`config.mk`:
```
export PLATFORM = asap7
export DESIGN_NAME = uart_byte_rx_flat
export DESIGN_NICKNAME = d
export VERILOG_FILES = /design/src/rtl/uart_byte_rx_if.sv /design/src/rtl/uart_byte_rx.sv /design/src/flat_wrapper.sv
export SDC_FILE = /design/constraint.sdc
export NUM_CORES = 1
export LEC_CHECK = 0
export ABC_AREA = 1
export BUFFER_PORTS_ARGS = -buffer_cell BUFx4_ASAP7_75t_R
export CAP_MARGIN = 30
export CORE_AREA = 1.2 1.2 9.9 10.1
export CORNER = BC
export DETAILED_ROUTE_END_ITERATION = 8
export DIE_AREA = 0 0 11.1 11.3
export PLACE_DENSITY = 0.64
export SYNTH_ARGS = -nofsm -noshare
export SYNTH_HDL_FRONTEND = slang
export SYNTH_SLANG_ARGS = --single-unit
```
`constraint.sdc`:
```
# times in ps, capacitances in fF
create_clock -name CLK -period 250 [get_ports CLK]
set_input_delay 12.5 -clock CLK [delete_from_list [all_inputs] [get_ports CLK]]
set_output_delay 12.5 -clock CLK [all_outputs]
set_load 5 [all_outputs]
```
`src/rtl/uart_byte_rx_if.sv`:
```
// uart_byte_rx_if: received-byte ready/valid stream plus status pulses.
// PARITY_ERR exists only when UART_RX_PARITY_EN is defined.
interface uart_byte_rx_if #(
  parameter int DATA_BITS = 8
);
  logic [DATA_BITS-1:0] RX_DATA;
  logic RX_VALID;
  logic RX_READY;
  logic FRAME_ERR;
  logic OVERRUN;
  logic BUSY;
`ifdef UART_RX_PARITY_EN
  logic PARITY_ERR;
  modport master(output RX_DATA, RX_VALID, FRAME_ERR, OVERRUN, BUSY, PARITY_ERR, input RX_READY);
  modport slave(input RX_DATA, RX_VALID, FRAME_ERR, OVERRUN, BUSY, PARITY_ERR, output RX_READY);
`else
  modport master(output RX_DATA, RX_VALID, FRAME_ERR, OVERRUN, BUSY, input RX_READY);
  modport slave(input RX_DATA, RX_VALID, FRAME_ERR, OVERRUN, BUSY, output RX_READY);
`endif
endinterface

```
`src/rtl/uart_byte_rx.sv`:
```
// uart_byte_rx: 16x-oversampled UART receiver, mid-bit 3-sample majority vote, ready/valid byte output.
// Define UART_RX_PARITY_EN to expect an even-parity bit between the data bits and the stop bit.
module uart_byte_rx #(
  parameter int CLK_FREQ  = 100000000,
  parameter int BAUD      = 115200,
  parameter int DATA_BITS = 8
) (
  input  logic          CLK,
  input  logic          RST,
  input  logic          UART_RXD,
  uart_byte_rx_if.master rx
);
  localparam int DIV_RAW = CLK_FREQ / (BAUD * 16);
  localparam int DIV     = DIV_RAW > 1 ? DIV_RAW : 1;
  localparam int DW      = DIV > 1 ? $clog2(DIV) : 1;
  localparam int BW      = DATA_BITS > 1 ? $clog2(DATA_BITS) : 1;

  typedef enum logic [2:0] {IDLE, START, DATA, PARITY, STOP, BRK} state_t;
`ifdef UART_RX_PARITY_EN
  localparam state_t AFTER_DATA = PARITY;
`else
  localparam state_t AFTER_DATA = STOP;
`endif

  state_t               r_state, w_next;
  logic                 r_s1, r_s2, r_prev;
  logic [DW-1:0]        r_div;
  logic [3:0]           r_tick;
  logic [BW-1:0]        r_bit;
  logic [1:0]           r_smp;
  logic [DATA_BITS-1:0] r_shift, r_data;
  logic                 r_valid, r_ferr, r_ovr;
  logic                 w_rx, w_fall, w_tick, w_mid, w_end, w_maj, w_eval, w_pok, w_good, w_load;

  assign w_rx   = r_s2;
  assign w_fall = !r_s2 && r_prev;
  // The start-detect cycle itself counts as tick 0 of the start cell, recovering synchronizer delay.
  assign w_tick = (r_state == IDLE) ? w_fall : (r_div == DW'(DIV - 1));
  assign w_mid  = w_tick && (r_tick == 4'd9);
  assign w_end  = w_tick && (r_tick == 4'd15);
  assign w_maj  = (r_smp[1] & r_smp[0]) | (r_smp[1] & w_rx) | (r_smp[0] & w_rx);
  assign w_eval = (r_state == STOP) && w_mid;
  assign w_good = w_eval && w_maj && w_pok;
  assign w_load = w_good && (!r_valid || rx.RX_READY);

  always_ff @(posedge CLK) begin
    if (RST) r_state <= IDLE;
    else r_state <= w_next;
  end

  always_comb begin
    w_next = r_state;
    case (r_state)
      IDLE:    w_next = w_fall ? START : IDLE;
      START:   w_next = (w_mid && w_maj) ? IDLE : (w_end ? DATA : START);
      DATA:    w_next = (w_end && r_bit == BW'(DATA_BITS - 1)) ? AFTER_DATA : DATA;
      PARITY:  w_next = w_end ? STOP : PARITY;
      STOP:    w_next = w_mid ? (w_maj ? IDLE : BRK) : STOP;
      BRK:     w_next = w_rx ? IDLE : BRK;
      default: w_next = IDLE;
    endcase
  end

  always_ff @(posedge CLK) begin
    if (RST) begin
      r_s1    <= 1'b1;
      r_s2    <= 1'b1;
      r_prev  <= 1'b0;
      r_div   <= '0;
      r_tick  <= '0;
      r_bit   <= '0;
      r_smp   <= '0;
      r_shift <= '0;
      r_data  <= '0;
      r_valid <= 1'b0;
      r_ferr  <= 1'b0;
      r_ovr   <= 1'b0;
    end else begin
      r_s1    <= UART_RXD;
      r_s2    <= r_s1;
      r_prev  <= r_s2;
      r_div   <= (r_state == IDLE || w_tick) ? '0 : r_div + 1'b1;
      r_tick  <= (w_next == IDLE) ? '0 : r_tick + 4'(w_tick);
      r_bit   <= (r_state != DATA) ? '0 : r_bit + BW'(w_end);
      if (w_tick && (r_tick == 4'd7 || r_tick == 4'd8)) r_smp <= {r_smp[0], w_rx};
      if (r_state == DATA && w_mid) r_shift <= {w_maj, r_shift[DATA_BITS-1:1]};
      if (w_load) r_data <= r_shift;
      r_valid <= w_load || (r_valid && !rx.RX_READY);
      r_ferr  <= w_eval && !w_maj;
      r_ovr   <= w_good && r_valid && !rx.RX_READY;
    end
  end

`ifdef UART_RX_PARITY_EN
  logic r_pok, r_perr;
  always_ff @(posedge CLK) begin
    if (RST) begin
      r_pok  <= 1'b1;
      r_perr <= 1'b0;
    end else begin
      if (r_state == PARITY && w_mid) r_pok <= ~^{r_shift, w_maj};
      r_perr <= w_eval && !r_pok;
    end
  end
  assign w_pok         = r_pok;
  assign rx.PARITY_ERR = r_perr;
`else
  assign w_pok = 1'b1;
`endif

  assign rx.RX_DATA   = r_data;
  assign rx.RX_VALID  = r_valid;
  assign rx.FRAME_ERR = r_ferr;
  assign rx.OVERRUN   = r_ovr;
  assign rx.BUSY      = (r_state != IDLE);
endmodule

```
`src/flat_wrapper.sv`:
```
// flat-port wrapper written by rule: the top's interface ports become plain ports
module uart_byte_rx_flat 
#(
  parameter int CLK_FREQ  = 100000000,
  parameter int BAUD      = 115200,
  parameter int DATA_BITS = 8
)
  (CLK, RST, UART_RXD, rx_RX_DATA, rx_RX_VALID, rx_FRAME_ERR, rx_OVERRUN, rx_BUSY, rx_RX_READY);
  uart_byte_rx_if #(.DATA_BITS(DATA_BITS)) rx_i ();
  input  logic CLK;
  input  logic RST;
  input  logic UART_RXD;
  output wire logic [$bits(rx_i.RX_DATA)-1:0] rx_RX_DATA;
  output wire logic [$bits(rx_i.RX_VALID)-1:0] rx_RX_VALID;
  output wire logic [$bits(rx_i.FRAME_ERR)-1:0] rx_FRAME_ERR;
  output wire logic [$bits(rx_i.OVERRUN)-1:0] rx_OVERRUN;
  output wire logic [$bits(rx_i.BUSY)-1:0] rx_BUSY;
  input wire logic [$bits(rx_i.RX_READY)-1:0] rx_RX_READY;
  assign rx_RX_DATA = rx_i.RX_DATA;
  assign rx_RX_VALID = rx_i.RX_VALID;
  assign rx_FRAME_ERR = rx_i.FRAME_ERR;
  assign rx_OVERRUN = rx_i.OVERRUN;
  assign rx_BUSY = rx_i.BUSY;
  assign rx_i.RX_READY = rx_RX_READY;
  uart_byte_rx #(.CLK_FREQ(CLK_FREQ), .BAUD(BAUD), .DATA_BITS(DATA_BITS)) u_core (.CLK(CLK), .RST(RST), .UART_RXD(UART_RXD), .rx(rx_i));
endmodule
```
# Word-level counts from Yosys, hierarchy flattened
# Index checks and enable logic that the tools add are counted.
dict set report word_totals {
  reg_bits 40
  in_bits 4
  output_inout_bits 12
  word_cells 71
}
dict set report op_classes {
  addsub 3
  eq_ne 12
  mux 10
  n_bitwise 5
  reduce_logical 28
}
# operator count
set op_table {}
lappend op_table {{$mux W3} 6}
lappend op_table {{$pmux W3 S6} 1}
lappend op_table {{$logic_and A1 B1 Y1} 14}
lappend op_table {{$eq A4 B4 Y1 const B} 3}
lappend op_table {{$eq A3 B3 Y1 const B} 3}
lappend op_table {{$add A6 B1 Y6 const B} 1}
lappend op_table {{$eq A3 B2 Y1 const B} 2}
lappend op_table {{$eq A6 B6 Y1 const B} 1}
lappend op_table {{$logic_not A3 Y1} 2}
lappend op_table {{$reduce_or A2 Y1} 3}
lappend op_table {{$add A4 B1 Y4} 1}
lappend op_table {{$eq A4 B3 Y1 const B} 1}
lappend op_table {{$logic_not A1 Y1} 4}
lappend op_table {{$logic_or A1 B1 Y1} 4}
lappend op_table {{$add A3 B1 Y3} 1}
lappend op_table {{$and A1 B1 Y1} 3}
lappend op_table {{$eq A3 B1 Y1 const B} 1}
lappend op_table {{$ne A3 B2 Y1 const B} 1}
lappend op_table {{$reduce_bool A3 Y1} 1}
lappend op_table {{$mux W1} 2}
lappend op_table {{$mux W2} 1}
lappend op_table {{$or A1 B1 Y1} 2}

# Depth between registers and ports, before layout
# Gate-level depths: netlist of the first run.
dict set report depth {
  word_depth 9
  ltp_mapped 11
  ltp_nobuf 10
}

# Least setup slack after synthesis of the first run
# No wires, ideal clock.
dict set report synth_path {
  path_kind {flip-flop to flip-flop}
  start {register u_core.r_state[0]}
  end {register u_core.r_bit[1]}
  setup_time_ps 15.2
  t_arrival_ps 195.6
  t_required_ps 234.8
  slack_ps 39.2
  stages_incl_launch_ff 11
  path_buffers 1
  synth_period_minus_slack_ps 210.8
  path_cell_list {DFFHQNx1 > NAND2x2 > NOR2x2 > NAND2x2 > OAI21x1 > BUFx6f > NAND2x2 > NOR2x1 > INVx2 > OR2x2 > AND3x2}
}
dict set report synth_via {
  elab_chain_len 4
  elab_cells_between_ends 6
  cone_classes {add/sub: 1; eq/ne: 1; mux: 1; reduce/logical: 3}
}
# item line_no
set synth_rtl {}
lappend synth_rtl {{from (decl)} uart_byte_rx.sv:25} ;# state_t r_state, w_next;
lappend synth_rtl {{from (signal assigned)} uart_byte_rx.sv:48} ;# else r_state <= w_next;
lappend synth_rtl {{$logic_not A3 Y1} uart_byte_rx.sv:38} ;# assign w_tick = (r_state == IDLE) ? w_fall : (r_div == DW'(DIV - 1));
lappend synth_rtl {{$mux W1} uart_byte_rx.sv:38}
lappend synth_rtl {{$logic_and A1 B1 Y1} uart_byte_rx.sv:40} ;# assign w_end = w_tick && (r_tick == 4'd15);
lappend synth_rtl {{$add A3 B1 Y3} uart_byte_rx.sv:84} ;# r_bit <= (r_state != DATA) ? '0 : r_bit + BW'(w_end);
lappend synth_rtl {{to (signal assigned)} uart_byte_rx.sv:84}
lappend synth_rtl {{to (decl)} uart_byte_rx.sv:29} ;# logic [BW-1:0] r_bit;
# Parallel ways exist; a longest one is shown, timed or not.
# A chain may end at the register's enable or synchronous reset.

# Final worst setup path of the first run
dict set report layout_path {
  start {register u_core.r_state[0]}
  end {register u_core.r_shift[4]}
}
dict set report layout_via {
  elab_chain_len 4
  elab_cells_between_ends 5
  cone_classes {eq/ne: 1; mux: 1; reduce/logical: 3}
}
# item line_no
set layout_rtl {}
lappend layout_rtl {{$logic_not A3 Y1} uart_byte_rx.sv:38}
lappend layout_rtl {{$mux W1} uart_byte_rx.sv:38}
lappend layout_rtl {{$logic_and A1 B1 Y1} uart_byte_rx.sv:39} ;# assign w_mid = w_tick && (r_tick == 4'd9);
lappend layout_rtl {{$logic_and A1 B1 Y1 *} uart_byte_rx.sv:86} ;# if (r_state == DATA && w_mid) r_shift <= {w_maj, r_shift[DATA_BITS-1:1]};
lappend layout_rtl {{to (signal assigned)} uart_byte_rx.sv:86}
lappend layout_rtl {{to (decl)} uart_byte_rx.sv:31} ;# logic [DATA_BITS-1:0] r_shift, r_data;
# Mark *: on every way between the ends. The rest lies on a longest branch, timed or not.

==> results of run 1 <==
-- worst min-delay path by stage --
stage / from / depth (start not counted) / to
3_5_place_dp: u_core.r_s1 / 1 / u_core.r_s2
3_3_place_gp: u_core.r_s1 / 1 / u_core.r_s2
4_1_cts: UART_RXD / 3 / u_core.r_s1
2_1_floorplan: UART_RXD / 1 / u_core.r_s1
5_1_grt: UART_RXD / 3 / u_core.r_s1
6_report: UART_RXD / 3 / u_core.r_s1
-- power by group through the flow --
stage,clock (mW),combinational (mW),sequential (mW)
finish,0.124,0.0168,0.241
global route,0.134,0.0176,0.241
CTS,0.127,0.0170,0.241
detailed placement,0,0.0159,0.251
global placement,0,0.0159,0.251
floorplan,0,0.0119,0.252
-- cells by family after synthesis --
logic type      Yosys count  share of synthesized area [%]
simple gates             78                          27.00
xor+xnor                  5                          2.818
flops                    40                          40.98
buf+inv                  45                          8.248
compound gates           49                          20.49
fa+ha+maj                 1                         0.4611
-- per-layer routing --
| metal | vias to the layer above | wire, um | track usage, % |
|---|---|---|---|
| M5 | 0 | 19 | 1.931 |
| M3 | 42 | 200 | 8.909 |
| M1 | 741 | - | - |
| M2 | 931 | 179 | 9.957 |
| M4 | 16 | 19 | 1.413 |
| M7 | - | 0 | 0 |
| M6 | 0 | 0 | 0 |
-- registers in the layout, summed over array words and instances, names as in the netlist --
register / cells
u_core.rx.FRAME_ERR: 1
u_core.r_bit: 3
u_core.r_tick: 4
u_core.r_prev: 1
u_core.r_s1: 1
u_core.r_state: 3
u_core.rx.RX_VALID: 1
u_core.r_div: 6
u_core.r_smp: 2
u_core.rx.RX_DATA: 8
u_core.r_s2: 1
u_core.r_shift: 8
u_core.rx.OVERRUN: 1
-- cell type report --
type / count / area share, %
inverter: 39 / 5.367
tap: 64 / 5.725
clock buffer: 7 / 1.834
timing repair buffer: 24 / 6.977
multi-input combinational: 133 / 44.32
sequential: 40 / 35.78
-- cell usage after synthesis (all sizes together) --
| master | instances | area, um2 |
|---|---|---|
| DFFHQN | 40 | 11.66 |
| AND2 | 9 | 0.7873 |
| BUF | 6 | 0.5978 |
| OAI21 | 7 | 0.8165 |
| OA21 | 6 | 0.6124 |
| OAI22 | 1 | 0.1458 |
| NAND3 | 6 | 1.094 |
| NAND2 | 21 | 2.012 |
| AOI21 | 17 | 1.983 |
| MAJ | 1 | 0.1312 |
| AO21 | 10 | 0.8748 |
| OR2 | 2 | 0.1750 |
| XOR2 | 5 | 0.8019 |
| AND4 | 2 | 0.2041 |
| OR3 | 1 | 0.08748 |
| INV | 39 | 1.750 |
| AND3 | 13 | 1.152 |
| OR4 | 1 | 0.1021 |
| NOR2 | 23 | 2.070 |
| AOI211 | 8 | 1.400 |
-- repair_timing --
action                                  in CTS  in global routing
hold endpoints to repair                    13                  0
endpoints found under the setup margin       0                  0
setup buffers                                0                  0
hold buffers                                 3                  0
-- critical path, delay by kind of cell, from the launching register on --
kind	cells	cell delay, ps
and+or+nand+nor	6	125
DFF	1	46
AOI/OAI and AO/OA	2	39
-- through the flow --
step	utilization (%)	setup WS [ps]
2_1_floorplan	-	39.25
3_3_place_gp	42.58	29.92
3_5_place_dp	42.58	30.33
4_1_cts	43.67	22.87
5_1_grt	43.67	13.13
6_report	43.67	21.18
==> results.toml, run 1 <==
[die]
io_pins = 16
start_util_pct = 38.12
die_w_um = 11.10
fp.dieH_um = 11.30
core_area_um2 = 74.65
dieArea_um2 = 125.4
row_count = 32

[layout]
finalNetCount = 247
final_common_cell = "DFFHQNx1"
drive_gt1_share_pct = 25.51
fin_cells = 307
n_antenna_cell = 0
regArea_um2 = 11.66
syn2layout_area_growth_pct = 14.55
multi_input_area_um2 = 14.45
finalInstanceArea_um2 = 32.60
mostFrequentLayoutCells = "40 x DFFHQNx1, 37 x INVx1, 22 x NOR2x1"
fill_cells = 367

[detailed_routing]
via_count = 1730
drtAntennaViolNets = 0
drc = 0
wl_per_cell_um = 1.362
via_per_inst = 5.635
drtIter0Drc = 12
dr.pass1.iters = 2
wl_um = 418

[clock_network]
cts_root_buf = "BUFx2"
clk_path_buf_depth = 2
clkTransAtPathRegs_ps = 25
clkLatencyLatePin_ps = 39
cts_tree = "done"
htreeDepth = 2
numCtsBuffers = 5
cts_sinks = 40
ctsResizeCount = 0

[place]
place_area_um2 = 31.78
place_inst = 297
port_buffers = 15
place_hpwl_um = 316.2
gp_congestion = 0.5339

[setup_path]
worst-r2r-cell-count = 8
crit_slowest_cell = "DFFHQNx1"
r2r_start = "u_core.r_state[0]"
crit_end = "u_core.r_shift[4]"
critPathMostFrequentCell = "NAND2x2"
crit_chain = "NAND2x2 > NOR2x2 > NAND2x2 > OAI21x1 > AND2x2 > NAND3x2 > NOR2x1 > AOI211x1"
critPathMaxFanout = 16
critPathKind = "flop to flop"
r2r_slack_ps = 21
timing.rr.end = "u_core.r_shift[4]"
cp_slowest_stage_delay_ps = 46
cp.required_ps = 276
start_kind = "flop"
crit_arrival_ps = 255
crit_start = "u_core.r_state[0]"
end_kind = "flop"

[synthesis]
synth_fp_nets = 222
seq_area_frac_synth_pct = 40.98
synth_cell_type_count = 28
avgSynthCellArea_um2 = 0.1306
syn_inst = 218
syn_area_um2 = 28.46
yosys_register_bits = 40
yosysWarnings = 1

[pwr]
power_frac_clock_pct = 32.4
p_sw_share_pct = 23.18
power_frac_seq_pct = 63.2
p_per_area_mw_per_mm2 = 11710
p_sw_mw = 0.08845
peakVddDrop_mv = 2.932
comb_power_share_pct = 4.4
power_mw = 0.3816
p_leak_nw = 19.43
cell_internal_pwr_mw = 0.2932

[sta]
slew_headroom_pct = 77.13
period_minus_slack_ps = 228.8
grt_setup_unrepaired = "no"
whs_ps = 2.460
tightest_slew_ps = 73.20
setup_violations = 0
fmax_mhz = 4370
timing.final.crit_share_pct = 91.53
finClkSkew_ps = 3.401
drv_slew = 0
setup_tns_ps = 0
hold_viol = 0

[global_routing]
grt_pass1_wl_um = 736
grt-ovfl-total = 0
grt_max_degree = 21
grt_pass1_vias = 1677
grt_use_total_pct = 4.557

[outcome]
outcome = "completed"

[job]
cap_violations = 0

[hold_path]
hold_path_class = "input port to flop"
(Power assumes the default switching activity.)
==> inputs of run 2 (changes only) <==
--- a/config.mk
+++ b/config.mk
@@ -10,6 +10,7 @@
 export CAP_MARGIN = 30
 export CORE_AREA = 1.2 1.2 9.9 10.1
 export CORNER = BC
+export CTS_BUF_LIST = BUFx4_ASAP7_75t_R
 export DETAILED_ROUTE_END_ITERATION = 8
 export DIE_AREA = 0 0 11.1 11.3
 export PLACE_DENSITY = 0.64
==> results.toml, run 2 (synthesis results as in run 1) <==
[place]
place_inst = 297
place_hpwl_um = 316.2
dpl_worst_slack_ps = 30.33
gp_congestion = 0.5339
port_buffers = 15

[setup_path]
cp_top_family = "simple AND/OR/NAND/NOR gates"
critPathKind = "flop to flop"
critPathMaxFanout = 16
cp_slowest_stage_delay_ps = 45
crit_slowest_cell = "DFFHQNx1"
cp.required_ps = 279
critPathMostFrequentCell = "NAND2x2"
end_kind = "flop"
crit_chain = "NAND2x2 > NOR2x2 > NAND2x2 > OAI21x1 > AND2x2 > NAND3x2 > NOR2x1 > AOI211x1"
start_kind = "flop"
cp_num_buf_inv = 0
crit_arrival_ps = 256

[clock_network]
ctsResizeCount = 0
cts_tree = "done"
clkTransAtPathRegs_ps = 18
cts_sinks = 40
clk_path_buf_depth = 2
cts_setup_buffers = 0
cts_root_buf = "BUFx4"
clkLatencyLatePin_ps = 42
htreeDepth = 2
hold_buffers = 3
numCtsBuffers = 5

[layout]
syn2layout_area_growth_pct = 14.91
final_common_cell = "DFFHQNx1"
fin_cells = 308
drive_gt1_share_pct = 25.82
mostFrequentLayoutCells = "40 x DFFHQNx1, 37 x INVx1, 22 x NOR2x1"
finalNetCount = 248
n_antenna_cell = 0

[detailed_routing]
drtAntennaViolNets = 0
dr.pass1.iters = 3
wl_um = 419
drc = 0
wl_per_cell_um = 1.360
drtIter0Drc = 20
via_count = 1725
via_per_inst = 5.601

[sta]
setup_violations = 0
tightest_slew_ps = 72.75
period_minus_slack_ps = 227.1
slew_headroom_pct = 77.26
hold_viol = 0
finClkSkew_ps = 2.624
timing.final.ws_setup_ps = 22.87
drv_slew = 0
setup_tns_ps = 0
grt_setup_unrepaired = "no"
timing.final.crit_share_pct = 90.85
fmax_mhz = 4403

[global_routing]
grt_pass1_wl_um = 738
grt-ovfl-total = 0
grt_use_total_pct = 4.574
grt_pass1_vias = 1695
grt_max_degree = 21

[die]
io_pins = 16
core_area_um2 = 74.65
die_w_um = 11.10
dieArea_um2 = 125.4
start_util_pct = 38.12
fp.dieH_um = 11.30
row_count = 32

[pwr]
p_leak_nw = 19.53
peakVddDrop_mv = 2.961
p_per_area_mw_per_mm2 = 11890

[outcome]
outcome = "completed"

[hold_path]
hold_path_class = "input port to flop"

[job]
cap_violations = 0
==> run 2: metal layers <==
| metal | vias to the layer above | global-route usage [%] | wire length [um] |
|---|---|---|---|
| M6 | 0 | 0 | 0 |
| M3 | 53 | 9.109 | 201 |
| M2 | 916 | 9.899 | 180 |
| M4 | 13 | 1.413 | 19 |
| M5 | 0 | 1.829 | 18 |
| M7 | - | 0 | 0 |
| M1 | 743 | - | - |
==> run 2: path summary, 6_finish.rpt <==
path / from / to / slack, ps / depth (start not counted)
hold reg to reg: u_core.r_s1 / u_core.r_s2 / 31 / 1
setup reg to reg: u_core.r_state[0] / u_core.r_shift[4] / 23 / 8
hold / removal: rx_RX_READY / u_core.rx.OVERRUN / 6 / 4
setup / recovery: u_core.r_state[0] / u_core.r_shift[4] / 23 / 8
==> run 2: final cells by class <==
type / instances / area, um2
Fill cell: 368 / 41.95
Multi-Input combinational cell: 133 / 14.45
Sequential cell: 40 / 11.66
Timing Repair Buffer: 25 / 2.347
Tap cell: 64 / 1.866
Inverter: 39 / 1.750
Clock buffer: 5 / 0.5103
Clock inverter: 2 / 0.1166
==> run 2: power by group <==
part	leakage (nW)	total, mW	internal (mW)	switching [mW]
clock network	0.446	0.130	0.0508	0.0789
logic	12.6	0.0171	0.00671	0.0104
registers	6.53	0.242	0.241	0.000834
==> run 2: worst reg2reg max path: cells and delay by family, from the launching register on <==
family,cells,stage delay (ps)
DFF,1,45
and+or+nand+nor,6,131
AOI/OAI and AO/OA,2,39
==> run 2: per-stage QoR <==
step	instance area (um2)	hold slack (ps)	power, mW	util (%)
after detailed placement	31.78	30.59	0.2670	42.58
after floorplan	28.46	17.05	0.2634	-
after global placement	31.78	30.62	0.2670	42.58
after global routing	32.70	7.006	0.4002	43.81
after CTS	32.63	0.2207	0.3918	43.71
final	32.70	6.222	0.3888	43.81
==> inputs of run 3 (changes only) <==
--- a/config.mk
+++ b/config.mk
@@ -8,12 +8,12 @@
 export ABC_AREA = 1
 export BUFFER_PORTS_ARGS = -buffer_cell BUFx4_ASAP7_75t_R
 export CAP_MARGIN = 30
-export CORE_AREA = 1.2 1.2 9.9 10.1
+export CORE_AREA = 1.2 1.2 8.2 8.4
 export CORNER = BC
 export CTS_BUF_LIST = BUFx4_ASAP7_75t_R
 export DETAILED_ROUTE_END_ITERATION = 8
-export DIE_AREA = 0 0 11.1 11.3
-export PLACE_DENSITY = 0.64
+export DIE_AREA = 0 0 9.4 9.6
+export PLACE_DENSITY = 0.87
 export SYNTH_ARGS = -nofsm -noshare
 export SYNTH_HDL_FRONTEND = slang
 export SYNTH_SLANG_ARGS = --single-unit
==> results.toml, run 3 (synthesis results as in run 1) <==
[outcome]
outcome = "completed"

[job]
cap_violations = 0

[die]
core_area_um2 = 48.52
fp.dieH_um = 9.600
die_w_um = 9.400
row_count = 26
dieArea_um2 = 90.24
io_pins = 16
start_util_pct = 58.65

[global_routing]
m2_usage_pct = 13.84
grtUsagem4_pct = 2.132
grt-ovfl-total = 0
use_m3_pct = 11.89
grt_pass1_wl_um = 696
grt_use_total_pct = 6.126
busiest_layer = "M2"
grt_pass1_vias = 1651
grt_max_degree = 21

[setup_path]
end_kind = "flop"
start_kind = "flop"
worst-r2r-cell-count = 8
crit_start = "u_core.r_state[1]"
critPathMaxFanout = 16
cp.required_ps = 280
timing.rr.end = "u_core.r_shift[3]"
r2r_slack_ps = 16
crit_arrival_ps = 264
r2r_start = "u_core.r_state[1]"
critPathKind = "flop to flop"

[clock_network]
numCtsBuffers = 5
clkTransAtPathRegs_ps = 20
cts_tree = "done"
clk_path_buf_depth = 2
clkLatencyLatePin_ps = 43
cts_setup_buffers = 0
htreeDepth = 2
cts_root_buf = "BUFx4"
cts_sinks = 40

[place]
gp_congestion = 0.5056
port_buffers = 15
place_hpwl_um = 304

[hold_path]
hold_path_class = "input port to flop"
hp-start = "RST"
hold_depth = 3
min_to = "u_core.r_shift[0]"

[detailed_routing]
wl_per_cell_um = 1.375
drtAntennaViolNets = 0
wl_um = 407
drtIter0Drc = 9
via_per_inst = 5.760
via_count = 1705
drc = 0
dr.pass1.iters = 2

[sta]
setup_violations = 0
period_minus_slack_ps = 234.0
whs_ps = 3.660
fmax_mhz = 4274
drv_slew = 0
slew_headroom_pct = 72.34
grt_setup_unrepaired = "no"
timing.final.crit_share_pct = 93.58
tightest_slew_ps = 88.50
finClkSkew_ps = 2.975
hold_viol = 0
setup_tns_ps = 0

[pwr]
p_leak_nw = 19.58
peakVddDrop_mv = 2.502
p_per_area_mw_per_mm2 = 12520

[layout]
fill_cells = 257
drive_gt1_share_pct = 25.82
final_common_cell = "DFFHQNx1"
regArea_um2 = 11.66
finalNetCount = 247
syn2layout_area_growth_pct = 13.93
mostFrequentLayoutCells = "40 x DFFHQNx1, 37 x INVx1, 22 x NOR2x1"
n_antenna_cell = 0
multi_input_area_um2 = 14.45
[run 3: cell types whose count changed in the layout (fill, tap and decap cells not counted), sizes merged]
cell and delta:
INV +1, BUF -1
[run 3: cell type report]
class,instances,area share (%)
Timing Repair Buffer,24,6.969
Sequential cell,40,35.97
Clock buffer,5,1.574
Inverter,39,5.396
Tap cell,52,4.676
Clock inverter,3,0.8543
Multi-Input combinational cell,133,44.56
[run 3: critical path: stages, from the launching register on]
cell and delay (ps):
DFFHQNx1 46, NAND2x2 17, NOR2x2 13, NAND2x2 9, OAI21x1 35, AND2x2 36
NAND3x2 33, NOR2x1 15, AOI211x1 12
[run 3: per-layer routing]
metal	vias to the layer above	routed length [um]
M6	0	0
M7	-	0
M1	742	-
M2	891	170
M3	59	199
M5	0	9
M4	13	27
[run 3: stage by stage]
stage                     util [%]  cells  power (mW)  instance area (um2)  worst slack, ps
after CTS                    66.83    296      0.4073                32.43            15.48
after global routing         66.83    296      0.4153                32.43            5.298
after floorplan                  -    218      0.2634                28.46            39.25
final                        66.83    296      0.4059                32.43            16.04
after detailed placement     64.60    284      0.2666                31.35            20.28
after global placement       64.60    284      0.2665                31.35            25.65
[run 3: how the worst max path moves through the flow]
stage	end	depth (start not counted)	slack (ps)
global route	u_core.r_shift[6]	8	5
global placement	u_core.r_shift[7]	7	26
finish	u_core.r_shift[3]	8	16
CTS	u_core.r_shift[6]	8	15
detailed placement	u_core.r_shift[7]	7	20
floorplan	u_core.r_bit[1]	10	39
[run 3: where the power goes]
| group | switching [mW] | internal (mW) | total [mW] |
|---|---|---|---|
| registers | 0.000838 | 0.241 | 0.241 |
| clock network | 0.0909 | 0.0566 | 0.148 |
| logic | 0.0104 | 0.00651 | 0.0169 |
| total | 0.102 | 0.304 | 0.406 |
[run 3: repair_timing]
item,4_1_cts,5_1_grt
setup endpoints to repair,0,0
hold endpoints to repair,18,0
resized for setup,0,0
hold buffers,4,0
